--- config.mk ---
export PLATFORM = asap7
export DESIGN_NAME = keypad_matrix_scanner_flat
export DESIGN_NICKNAME = d
export VERILOG_FILES = /design/src/rtl/keypad_matrix_scanner_pkg.sv /design/src/rtl/keypad_matrix_scanner_if.sv /design/src/rtl/keypad_matrix_scanner_row_driver.sv /design/src/rtl/keypad_matrix_scanner.sv /design/src/flat_wrapper.sv
export SDC_FILE = /design/constraint.sdc
export NUM_CORES = 1
export LEC_CHECK = 0
export BUFFER_PORTS_ARGS = -buffer_cell BUFx2_ASAP7_75t_R
export CAP_MARGIN = 20
export CORE_UTILIZATION = 46
export CORNER = BC
export CTS_BUF_LIST = BUFx4_ASAP7_75t_R
export CTS_CLUSTER_SIZE = 25
export DETAILED_ROUTE_END_ITERATION = 16
export PLACE_DENSITY = 0.66
export SLEW_MARGIN = 20
export SYNTH_ARGS = -nofsm -noshare
export SYNTH_HDL_FRONTEND = slang
export SYNTH_SLANG_ARGS = --single-unit
export TNS_END_PERCENT = 30
--- constraint.sdc ---
# times in ps, capacitances in fF
create_clock -name clock_10Mhz -period 340 [get_ports clock_10Mhz]
set_clock_uncertainty 20 [all_clocks]
set_input_delay 17 -clock clock_10Mhz [delete_from_list [all_inputs] [get_ports clock_10Mhz]]
set_output_delay 17 -clock clock_10Mhz [all_outputs]
set_load 1 [all_outputs]
--- src/rtl/keypad_matrix_scanner_pkg.sv ---
// Shared types and helpers for the 4x4 keypad matrix scanner.
package keypad_pkg;

  localparam int ROWS  = 4;
  localparam int COLS  = 4;
  localparam int KEY_W = 4;

  typedef enum logic [1:0] {IDLE, DEBOUNCE, HELD, RELEASE} state_t;

  function automatic logic [KEY_W-1:0] key_encode(input logic [1:0] row, input logic [1:0] col);
    return {row, col};
  endfunction

endpackage

--- src/rtl/keypad_matrix_scanner_if.sv ---
// Keypad bus: matrix lines plus the decoded key outputs.
interface keypad_matrix_scanner_if;
  import keypad_pkg::*;

  logic [COLS-1:0]  col_in;
  logic [ROWS-1:0]  row_out;
  logic [KEY_W-1:0] key_code;
  logic             key_valid;
  logic             key_held;

  modport master (input col_in, output row_out, key_code, key_valid, key_held);
  modport slave  (output col_in, input row_out, key_code, key_valid, key_held);
endinterface

--- src/rtl/keypad_matrix_scanner_row_driver.sv ---
// Row dwell divider: drives one active-low row at a time and flags the
// sample cycle (last cycle of each dwell) and the end of each 4-row frame.
module keypad_row_driver
  import keypad_pkg::*;
#(
  parameter int SCAN_DIV = 2500
) (
  input  logic            clock_10Mhz,
  input  logic            reset,
  output logic [ROWS-1:0] row_out,
  output logic [1:0]      row_idx,
  output logic            sample,
  output logic            frame_end
);

  localparam int DIV_W = $clog2(SCAN_DIV);

  logic [DIV_W-1:0] div;

  assign sample    = (div == DIV_W'(SCAN_DIV - 1));
  assign frame_end = sample && (row_idx == 2'd3);

  // Row advances in the same cycle its columns are sampled, so each row
  // gets the full dwell minus one cycle to settle through the synchronizer.
  always_ff @(posedge clock_10Mhz or posedge reset) begin
    if (reset) begin
      div     <= '0;
      row_idx <= 2'd0;
      row_out <= 4'b1110;
    end else if (sample) begin
      div     <= '0;
      row_idx <= row_idx + 2'd1;
      row_out <= ~(ROWS'(1) << (row_idx + 2'd1));
    end else begin
      div <= div + 1'b1;
    end
  end

endmodule

--- src/rtl/keypad_matrix_scanner.sv ---
// 4x4 keypad scanner: synchronizer, per-frame priority encoder, debounce FSM.
// Optional auto-repeat while a key is held is enabled by KEYPAD_REPEAT_EN.
module keypad_matrix_scanner
  import keypad_pkg::*;
#(
  parameter int SCAN_DIV        = 2500,
  parameter int DEBOUNCE_FRAMES = 8,
  parameter int REPEAT_FRAMES   = 200
) (
  input  logic                    clock_10Mhz,
  input  logic                    reset,
  keypad_matrix_scanner_if.master bus
);

  localparam int CNT_W = $clog2(DEBOUNCE_FRAMES + 1);

  logic [ROWS-1:0]  row_out;
  logic [1:0]       row_idx;
  logic             sample;
  logic             frame_end;

  logic [COLS-1:0]  col_s1, col_s2, pressed;
  logic             row_hit;
  logic [1:0]       row_col;
  logic             cand_now;

  logic             acc_hit, acc_cand;
  logic [KEY_W-1:0] acc_key;
  logic             eval_hit, eval_cand;
  logic [KEY_W-1:0] eval_key;

  state_t           state, state_n;
  logic [KEY_W-1:0] cand, cand_n;
  logic [CNT_W-1:0] cnt, cnt_n, cnt_inc;
  logic [KEY_W-1:0] key_code, key_code_n;
  logic             key_valid, key_valid_n;
  logic             key_held, key_held_n;

  keypad_row_driver #(.SCAN_DIV(SCAN_DIV)) u_row_driver (
    .clock_10Mhz (clock_10Mhz),
    .reset       (reset),
    .row_out     (row_out),
    .row_idx     (row_idx),
    .sample      (sample),
    .frame_end   (frame_end)
  );

  always_ff @(posedge clock_10Mhz or posedge reset) begin
    if (reset) begin
      col_s1 <= 4'hF;
      col_s2 <= 4'hF;
    end else begin
      col_s1 <= bus.col_in;
      col_s2 <= col_s1;
    end
  end

  assign pressed = ~col_s2;
  assign row_hit = |pressed;

  always_comb begin
    row_col = 2'd0;
    for (int c = COLS - 1; c >= 0; c--) begin
      if (pressed[c]) row_col = 2'(c);
    end
  end

  assign cand_now = (row_idx == cand[3:2]) && pressed[cand[1:0]];

  // Rows arrive in ascending order, so the first row with a hit wins priority.
  always_ff @(posedge clock_10Mhz or posedge reset) begin
    if (reset) begin
      acc_hit  <= 1'b0;
      acc_cand <= 1'b0;
      acc_key  <= '0;
    end else if (frame_end) begin
      acc_hit  <= 1'b0;
      acc_cand <= 1'b0;
      acc_key  <= '0;
    end else if (sample) begin
      if (!acc_hit && row_hit) acc_key <= key_encode(row_idx, row_col);
      acc_hit  <= acc_hit | row_hit;
      acc_cand <= acc_cand | cand_now;
    end
  end

  assign eval_hit  = acc_hit | row_hit;
  assign eval_key  = acc_hit ? acc_key : key_encode(row_idx, row_col);
  assign eval_cand = acc_cand | cand_now;
  assign cnt_inc   = cnt + 1'b1;

`ifdef KEYPAD_REPEAT_EN
  localparam int REP_W = $clog2(REPEAT_FRAMES + 1);
  logic [REP_W-1:0] rep_cnt, rep_n, rep_inc;
  assign rep_inc = rep_cnt + 1'b1;
`endif

  always_ff @(posedge clock_10Mhz or posedge reset) begin
    if (reset) begin
      state     <= IDLE;
      cand      <= '0;
      cnt       <= '0;
      key_code  <= '0;
      key_valid <= 1'b0;
      key_held  <= 1'b0;
`ifdef KEYPAD_REPEAT_EN
      rep_cnt   <= '0;
`endif
    end else begin
      state     <= state_n;
      cand      <= cand_n;
      cnt       <= cnt_n;
      key_code  <= key_code_n;
      key_valid <= key_valid_n;
      key_held  <= key_held_n;
`ifdef KEYPAD_REPEAT_EN
      rep_cnt   <= rep_n;
`endif
    end
  end

  // Decisions happen only at frame evaluation; key_valid is a registered pulse.
  always_comb begin
    state_n     = state;
    cand_n      = cand;
    cnt_n       = cnt;
    key_code_n  = key_code;
    key_valid_n = 1'b0;
    key_held_n  = key_held;
`ifdef KEYPAD_REPEAT_EN
    rep_n       = (state == RELEASE) ? '0 : rep_cnt;
`endif
    if (frame_end) begin
      case (state)
        IDLE: begin
          if (eval_hit) begin
            cand_n = eval_key;
            cnt_n  = CNT_W'(1);
            if (DEBOUNCE_FRAMES == 1) begin
              state_n     = HELD;
              key_code_n  = eval_key;
              key_valid_n = 1'b1;
              key_held_n  = 1'b1;
`ifdef KEYPAD_REPEAT_EN
              rep_n       = '0;
`endif
            end else begin
              state_n = DEBOUNCE;
            end
          end
        end
        DEBOUNCE: begin
          if (eval_hit && eval_key == cand) begin
            cnt_n = cnt_inc;
            if (cnt_inc == CNT_W'(DEBOUNCE_FRAMES)) begin
              state_n     = HELD;
              key_code_n  = cand;
              key_valid_n = 1'b1;
              key_held_n  = 1'b1;
`ifdef KEYPAD_REPEAT_EN
              rep_n       = '0;
`endif
            end
          end else begin
            state_n = IDLE;
            cnt_n   = '0;
          end
        end
        HELD: begin
          if (!eval_cand) begin
            cnt_n = CNT_W'(1);
            if (DEBOUNCE_FRAMES == 1) begin
              state_n    = IDLE;
              key_held_n = 1'b0;
            end else begin
              state_n = RELEASE;
            end
          end
`ifdef KEYPAD_REPEAT_EN
          else if (rep_inc == REP_W'(REPEAT_FRAMES)) begin
            rep_n       = '0;
            key_valid_n = 1'b1;
          end else begin
            rep_n = rep_inc;
          end
`endif
        end
        RELEASE: begin
          if (eval_cand) begin
            state_n = HELD;
          end else begin
            cnt_n = cnt_inc;
            if (cnt_inc == CNT_W'(DEBOUNCE_FRAMES)) begin
              state_n    = IDLE;
              key_held_n = 1'b0;
            end
          end
        end
        default: state_n = IDLE;
      endcase
    end
  end

  assign bus.row_out   = row_out;
  assign bus.key_code  = key_code;
  assign bus.key_valid = key_valid;
  assign bus.key_held  = key_held;

endmodule

--- src/flat_wrapper.sv ---
// flat-port wrapper written by rule: the top's interface ports become plain ports
module keypad_matrix_scanner_flat import keypad_pkg::*;
#(
  parameter int SCAN_DIV        = 2500,
  parameter int DEBOUNCE_FRAMES = 8,
  parameter int REPEAT_FRAMES   = 200
)
  (clock_10Mhz, reset, bus_col_in, bus_row_out, bus_key_code, bus_key_valid, bus_key_held);
  keypad_matrix_scanner_if bus_i ();
  input  logic clock_10Mhz;
  input  logic reset;
  input wire logic [$bits(bus_i.col_in)-1:0] bus_col_in;
  output wire logic [$bits(bus_i.row_out)-1:0] bus_row_out;
  output wire logic [$bits(bus_i.key_code)-1:0] bus_key_code;
  output wire logic [$bits(bus_i.key_valid)-1:0] bus_key_valid;
  output wire logic [$bits(bus_i.key_held)-1:0] bus_key_held;
  assign bus_i.col_in = bus_col_in;
  assign bus_row_out = bus_i.row_out;
  assign bus_key_code = bus_i.key_code;
  assign bus_key_valid = bus_i.key_valid;
  assign bus_key_held = bus_i.key_held;
  keypad_matrix_scanner #(.SCAN_DIV(SCAN_DIV), .DEBOUNCE_FRAMES(DEBOUNCE_FRAMES), .REPEAT_FRAMES(REPEAT_FRAMES)) u_core (.clock_10Mhz(clock_10Mhz), .reset(reset), .bus(bus_i));
endmodule
==> metrics.txt, run 1 <==
Worst VDD drop roughly 2000 uV; Arrival @ worst endpoint between 200 and 300 ps; placed cells 356; status finished with violations; Worst Hold Class in -> async; CTS H-tree lvls 2; Yosys cell types 31; crit path kind reg -> reg; Final HPWL DP around 430 um; register area share after synthesis 0.507; height of the chip ~11 um; CTS sink cnt 48; starting density of the core 0.472; # diodes 0; Die ar. approximately 120 um^2; Post-Layout Cell Count 385; switch share 0.334; R2R setup slack roughly 77 ps; post-synthesis cell count ~240; fin crit share 0.774; internal power 0.180 mW; slowest cell on the critical path DFFASRHQNx1; CTS tree built; worst-skew pair later-pin latency between 40 and 50 ps; Top delay family on crit path simple AND/OR/NAND/NOR gates; DRT iter0 DRCs 14; Pre-antenna DRT Iters 2; PD cells about 6300 nW/um^2; grt total ovfl 0; FF-to-FF End u_core.bus.key_code[0]; M4 WL about 38 um; failing checks negative hold slack; DR WL/cell 1.48 um; Reg-to-Reg Start u_core.u_row_driver.div[3]; worst hold margin -0.842 ps; Max Fclk 3800 MHz; CORE AREA about 76 um^2; routability cong. approximately 0.56; total track usage 0.0629; Slew HR 0.479; Worst Reg-to-Reg Cells 7; routed wl M3 approximately 300 um; share of cells above drive strength 1 0.336; RSZ-0062 raised after global routing no; M2 wire length ~230 um; routed wire length about 570 um; Final min period about 260 ps; final max-slew violation count 0; cell mode on critical path OR4x1; predominant post-synthesis flop cell DFFASRHQNx1; final setup fails 0; drt drc 0; first-pass GRT wire length roughly 990 um; Seq pwr share 0.481; FFs w/ async S/R, synth 1.00; Critical Path Start Type flop; Switch Pwr approximately 0.09 mW; Clock Tree Buf Depth 2; Root Driver BUFx4; Die Span X 10.8 um; port bufs 15; required time worst endpoint between 300 and 400 ps; syn_area_per_cell between 0.15 and 0.2 um^2; synth warn 1; P_leak about 20 nW; CP endpoint kind flop; Worst Setup SP u_core.u_row_driver.div[3]; I/O pin count 16; #FFs+latches synth between 40 and 50; mapped cell area 35.9 um^2; Final Hold Fails 1; Worst Tran Pin Value about 170 ps; antenna viol nets, final 0; worst path bufs/invs 0; largest net degree at the start of global routing 23; Combinational Power Share 0.093; Post-Route Setup TNS 0 ps; via-per-instance ratio ~6; TritonCTS Buffers 5; Clk pwr share 0.426; post-CTS resize count 0; slowest stage delay, CP between 50 and 60 ps; vias in the first global route ~2,200; nets@finish between 300 and 400; std cell rows 32; Max-Cap Viols 0; CP Cell Sequence NAND2x1 > OR5x1 > OR4x1 > OR2x2 > OR4x1 > AND2x2 > AOI21x1; crit path max fanout 5; Clk pin slew, worst setup/hold paths 21 ps; total power 0.270 mW; vias after detailed routing 2,253; Area Overhead vs Synth 19.3%
==> Yosys cell counts (2+ instances only) <==
cell          n  area, um^2
AND2x2       15        1.31
NOR3x1        2       0.321
BUFx2         8       0.583
OAI22x1       3       0.437
OR3x2         4       0.408
OA21x2       11        1.12
XNOR2x2       6       0.962
OR3x1         8       0.700
AOI21x1       8       0.933
DFFASRHQNx1  48        18.2
NOR2x1        7       0.612
AO21x1       11       0.962
OA211x2       7       0.816
OAI21x1       7       0.816
OR2x2         7       0.612
AND3x1        9       0.787
OR4x1         6       0.612
OA31x2        2       0.437
XOR2x2        7        1.12
AO32x1        2       0.233
INVx1        35        1.53
NAND2x1      14        1.22
==> cells in the final DEF, fill, tap and decap left out <==
master,count
DFFASRHQNx1,48
TIEHIx1,48
BUFx2,36
INVx1,35
AND2x2,15
NAND2x1,14
AO21x1,11
OA21x2,11
AND3x1,9
OR3x1,8
AOI21x1,8
OR2x2,7
NOR2x1,7
OA211x2,7
XOR2x2,7
OAI21x1,7
OR4x1,6
XNOR2x2,6
BUFx4,5
OR3x2,4
OAI22x1,3
NOR3x1,2
OA31x2,2
AO32x1,2
BUFx3,2
OR5x1,1
OA22x2,1
AO22x1,1
AOI211x1,1
AOI22x1,1
AND4x1,1
OR2x6,1
AO21x2,1
INVx5,1
INVx3,1
INVx4,1
==> sequential cells by signal (all words and copies together), names as in the netlist <==
register / flops
u_core.acc_cand: 1
u_core.acc_hit: 1
u_core.acc_key: 4
u_core.bus.key_code: 4
u_core.bus.key_held: 1
u_core.bus.key_valid: 1
u_core.cand: 4
u_core.cnt: 4
u_core.col_s1: 4
u_core.col_s2: 4
u_core.state: 2
u_core.u_row_driver.div: 12
u_core.u_row_driver.row_idx: 2
u_core.u_row_driver.row_out: 4
==> area by class of cell <==
class / instances / area [um^2]
fill: 423 / 33.3
tap: 64 / 1.87
clock inverter: 3 / 0.262
tie: 48 / 2.10
sequential: 48 / 18.2
multi-input combinational: 144 / 15.5
inverter: 35 / 1.53
timing repair buffer: 38 / 2.80
clock buffer: 5 / 0.510
==> how the worst max path moves through the flow <==
stage	end	slack, ps	depth (start not counted)
after floorplan	u_core.u_row_driver.div[11]	88	7
after global placement	u_core.cnt[1]	82	7
after detailed placement	u_core.u_row_driver.div[11]	81	7
after CTS	u_core.bus.key_code[0]	77	7
after global routing	u_core.bus.key_code[2]	71	7
final	u_core.bus.key_code[0]	77	7
==> metrics by stage <==
stage | utilization | setup slack, ps | cell area (um^2)
after floorplan | - | 87.8 | 37.9
final | 0.563 | 76.7 | 42.8
after detailed placement | 0.532 | 80.6 | 40.5
after CTS | 0.563 | 76.7 | 42.8
after global placement | 0.532 | 82.1 | 40.5
after global routing | 0.563 | 71.1 | 42.8
==> worst register-to-register path, stage by stage, from the launching register on <==
cell         delay, ps
DFFASRHQNx1         55
NAND2x1              9
OR5x1               41
OR4x1               38
OR2x2               21
OR4x1               36
AND2x2              21
AOI21x1              8
==> timing repair <==
action / 4_1_cts / 5_1_grt
hold buffers: 21 / 0
endpoints found under the hold margin: 13 / 0
endpoints found under the setup margin: 0 / 0
setup buffers: 0 / 0
==> logic make-up (layout without fill, tap and decap cells) <==
kind of cell | Yosys count | after routing | synth area share
compound gates | 56 | 56 | 0.180
flops | 48 | 48 | 0.507
simple gates | 75 | 75 | 0.195
other cells | 1 | 48 | 0.00122
buf+inv | 43 | 81 | 0.0589
xor+xnor | 13 | 13 | 0.0581
==> power groups by stage <==
| stage | combinational, mW | clock, mW | sequential (mW) |
|---|---|---|---|
| floorplan | 0.0161 | 0 | 0.134 |
| global placement | 0.0195 | 0 | 0.134 |
| detailed placement | 0.0196 | 0 | 0.134 |
| CTS | 0.0247 | 0.117 | 0.130 |
| global route | 0.0267 | 0.122 | 0.130 |
| finish | 0.0251 | 0.115 | 0.130 |
==> layer usage <==
| layer | track usage | vias up | share of wire |
|---|---|---|---|
| M1 | - | 899 | - |
| M2 | 0.137 | 1254 | 0.40 |
| M3 | 0.134 | 90 | 0.52 |
| M4 | 0.0187 | 10 | 0.067 |
| M5 | 0.0156 | 0 | 0.016 |
| M6 | 0 | 0 | 0 |
| M7 | 0 | - | 0 |
(Power assumes the default switching activity.)
==> inputs of run 2 (changes only) <==
- PLACE_DENSITY: 0.66 -> 0.68
- clock period: 340 -> 220 ps (I/O delays scaled with it)
==> run 2 against run 1 <==
Net effect: the flow finishes with violations (negative setup slack); cell count grew 16%; worst hold slack improved by 3.1 ps; final area up 13%; total power up 60%; combinational power is 80% higher; register-to-register slack got worse by 100 ps; clock power is 62% higher; die area is the same; non-clock buffer count increased by 61; routed wire length is 14% higher; critical path type unchanged; largest cell class unchanged.
==> metrics.txt, run 2 (synthesized netlist as in run 1, its figures left out) <==
status finished with violations; failing checks negative setup slack; CP endpoint kind flop; Clock Tree Buf Depth 2; Switch Pwr approximately 0.15 mW; Worst Tran Pin Value between 40 and 50 ps; Max Fclk approximately 4100 MHz; Arrival @ worst endpoint ~260 ps; final core utilization 0.637; first-pass GRT wire length approximately 1100 um; slowest cell on the critical path DFFASRHQNx1; P_leak approximately 29 nW; Pre-antenna DRT Iters 3; DR WL/cell 1.46 um; fin crit share 1.11; Worst VDD drop about 3000 uV; Final min period between 200 and 250 ps; PD cells between 8000 and 9000 nW/um^2; routed wire length about 650 um; TritonCTS Buffers 5; largest net degree at the start of global routing 32; CORE AREA 76.0 um^2; Critical Path Start Type flop; CTS tree built; Filler cells between 400 and 500; port bufs 15; Reg area 18.2 um^2; crit path max fanout 5; Max-Cap Viols 0; required time worst endpoint ~230 ps; most frequent cells in the layout 57 x BUFx3, 48 x DFFASRHQNx1, 48 x TIEHIx1, 39 x BUFx2, 35 x INVx1; grt total ovfl 0; Root Driver BUFx4; Clk pin slew, worst setup/hold paths between 20 and 25 ps; via-per-instance ratio between 5 and 6; Worst Hold Class in -> async; Final HPWL DP just under 500 um; cell mode on critical path OR4x1; CTS H-tree lvls 2; Final Hold Fails 0; drt drc 0; max FFs per register 12; vias after detailed routing ~2,600; Biggest register u_core.u_row_driver.div; crit path kind reg -> reg; routability cong. approximately 0.57; # diodes 0; Die ar. 117 um^2; internal power between 0.2 and 0.3 mW; std cell rows 32; worst hold margin approximately 2.3 ps; Seq pwr share 0.465; most common cell after layout, fill and taps aside BUFx3; worst-skew pair later-pin latency between 40 and 50 ps; Combinational Power Share 0.105; starting density of the core 0.472; vias in the first global route between 2,000 and 2,500; CTS sink cnt 48; worst path bufs/invs 0; I/O pin count 16; Worst Slack Setup Final -24.8 ps; Top delay family on crit path simple AND/OR/NAND/NOR gates; final setup fails 19; Area Overhead vs Synth 35.1%; slowest stage delay, CP about 47 ps; height of the chip approximately 11 um; RSZ-0062 raised after global routing yes; Clk pwr share 0.430; total track usage 0.0716; area occupied by multi-input gates roughly 16 um^2; share of cells above drive strength 1 0.453; CP Cell Sequence NAND2x1 > OR5x1 > OR4x1 > OR2x2 > OR4x1 > AND2x2 > AOI21x1; final max-slew violation count 0; switch share 0.340; antenna viol nets, final 0; Slew HR 0.850; Die Span X roughly 11 um; nets@finish around 390; DRT iter0 DRCs 34
[run 2: power by group through the flow]
stage	clock network (mW)	registers, mW	logic, mW
global placement	0	0.207	0.0350
floorplan	0	0.207	0.0248
global route	0.197	0.201	0.0478
CTS	0.188	0.201	0.0446
finish	0.186	0.201	0.0452
detailed placement	0	0.207	0.0353
[run 2: metrics by stage]
step	area, um^2	TNS (ps)	setup slack (ps)	power [mW]	std cells
final	48.5	-285	-24.8	0.432	446
after global routing	48.5	-369	-29.9	0.446	446
after CTS	48.4	-276	-23.8	0.433	445
after detailed placement	45.5	-220	-19.3	0.243	412
after global placement	45.5	-179	-17.4	0.242	412
after floorplan	37.9	-269	-28.9	0.232	283
[run 2: cell type report]
class                   instances  share of cell area
tie cells                      48              0.0433
clock inverters                 3             0.00632
repair buffers                 99               0.171
multi-input cells             144               0.324
well taps                      64              0.0385
flip-flops and latches         48               0.375
clock buffers                   5              0.0105
inverters                      35              0.0316
[run 2: metal layers]
layer	global-route usage	wire length, um	vias to the layer above
M1	-	-	1020
M5	0.0188	12	0
M4	0.0201	39	12
M3	0.158	355	93
M6	0	0	0
M7	0	0	-
M2	0.149	241	1428
[run 2: worst paths after layout]
kind	start	endpoint	slack, ps	depth (start not counted)
min reg2reg	u_core.col_s1[3]	u_core.col_s2[3]	11	1
min	reset	u_core.cand[0]	2	6
max reg2reg	u_core.u_row_driver.div[4]	u_core.bus.key_code[0]	-25	7
max in group asynchronous	reset	u_core.state[1]	129	7
max	u_core.u_row_driver.div[4]	u_core.bus.key_code[0]	-25	7
min in group clock_10Mhz	bus_col_in[0]	u_core.col_s1[0]	3	6
[run 2: timing repair]
item | CTS | global route
resized for setup | 5 | 1
pin swaps | 7 | 1
hold buffers | 24 | 0
setup endpoints to repair | 21 | 22
setup buffers | 1 | 1
endpoints found under the hold margin | 40 | 0
[run 2: worst min-delay path, cell delays in order]
cell	delay [ps]
BUFx2	10
BUFx2	12
BUFx2	12
BUFx2	13
INVx1	9
BUFx2	22
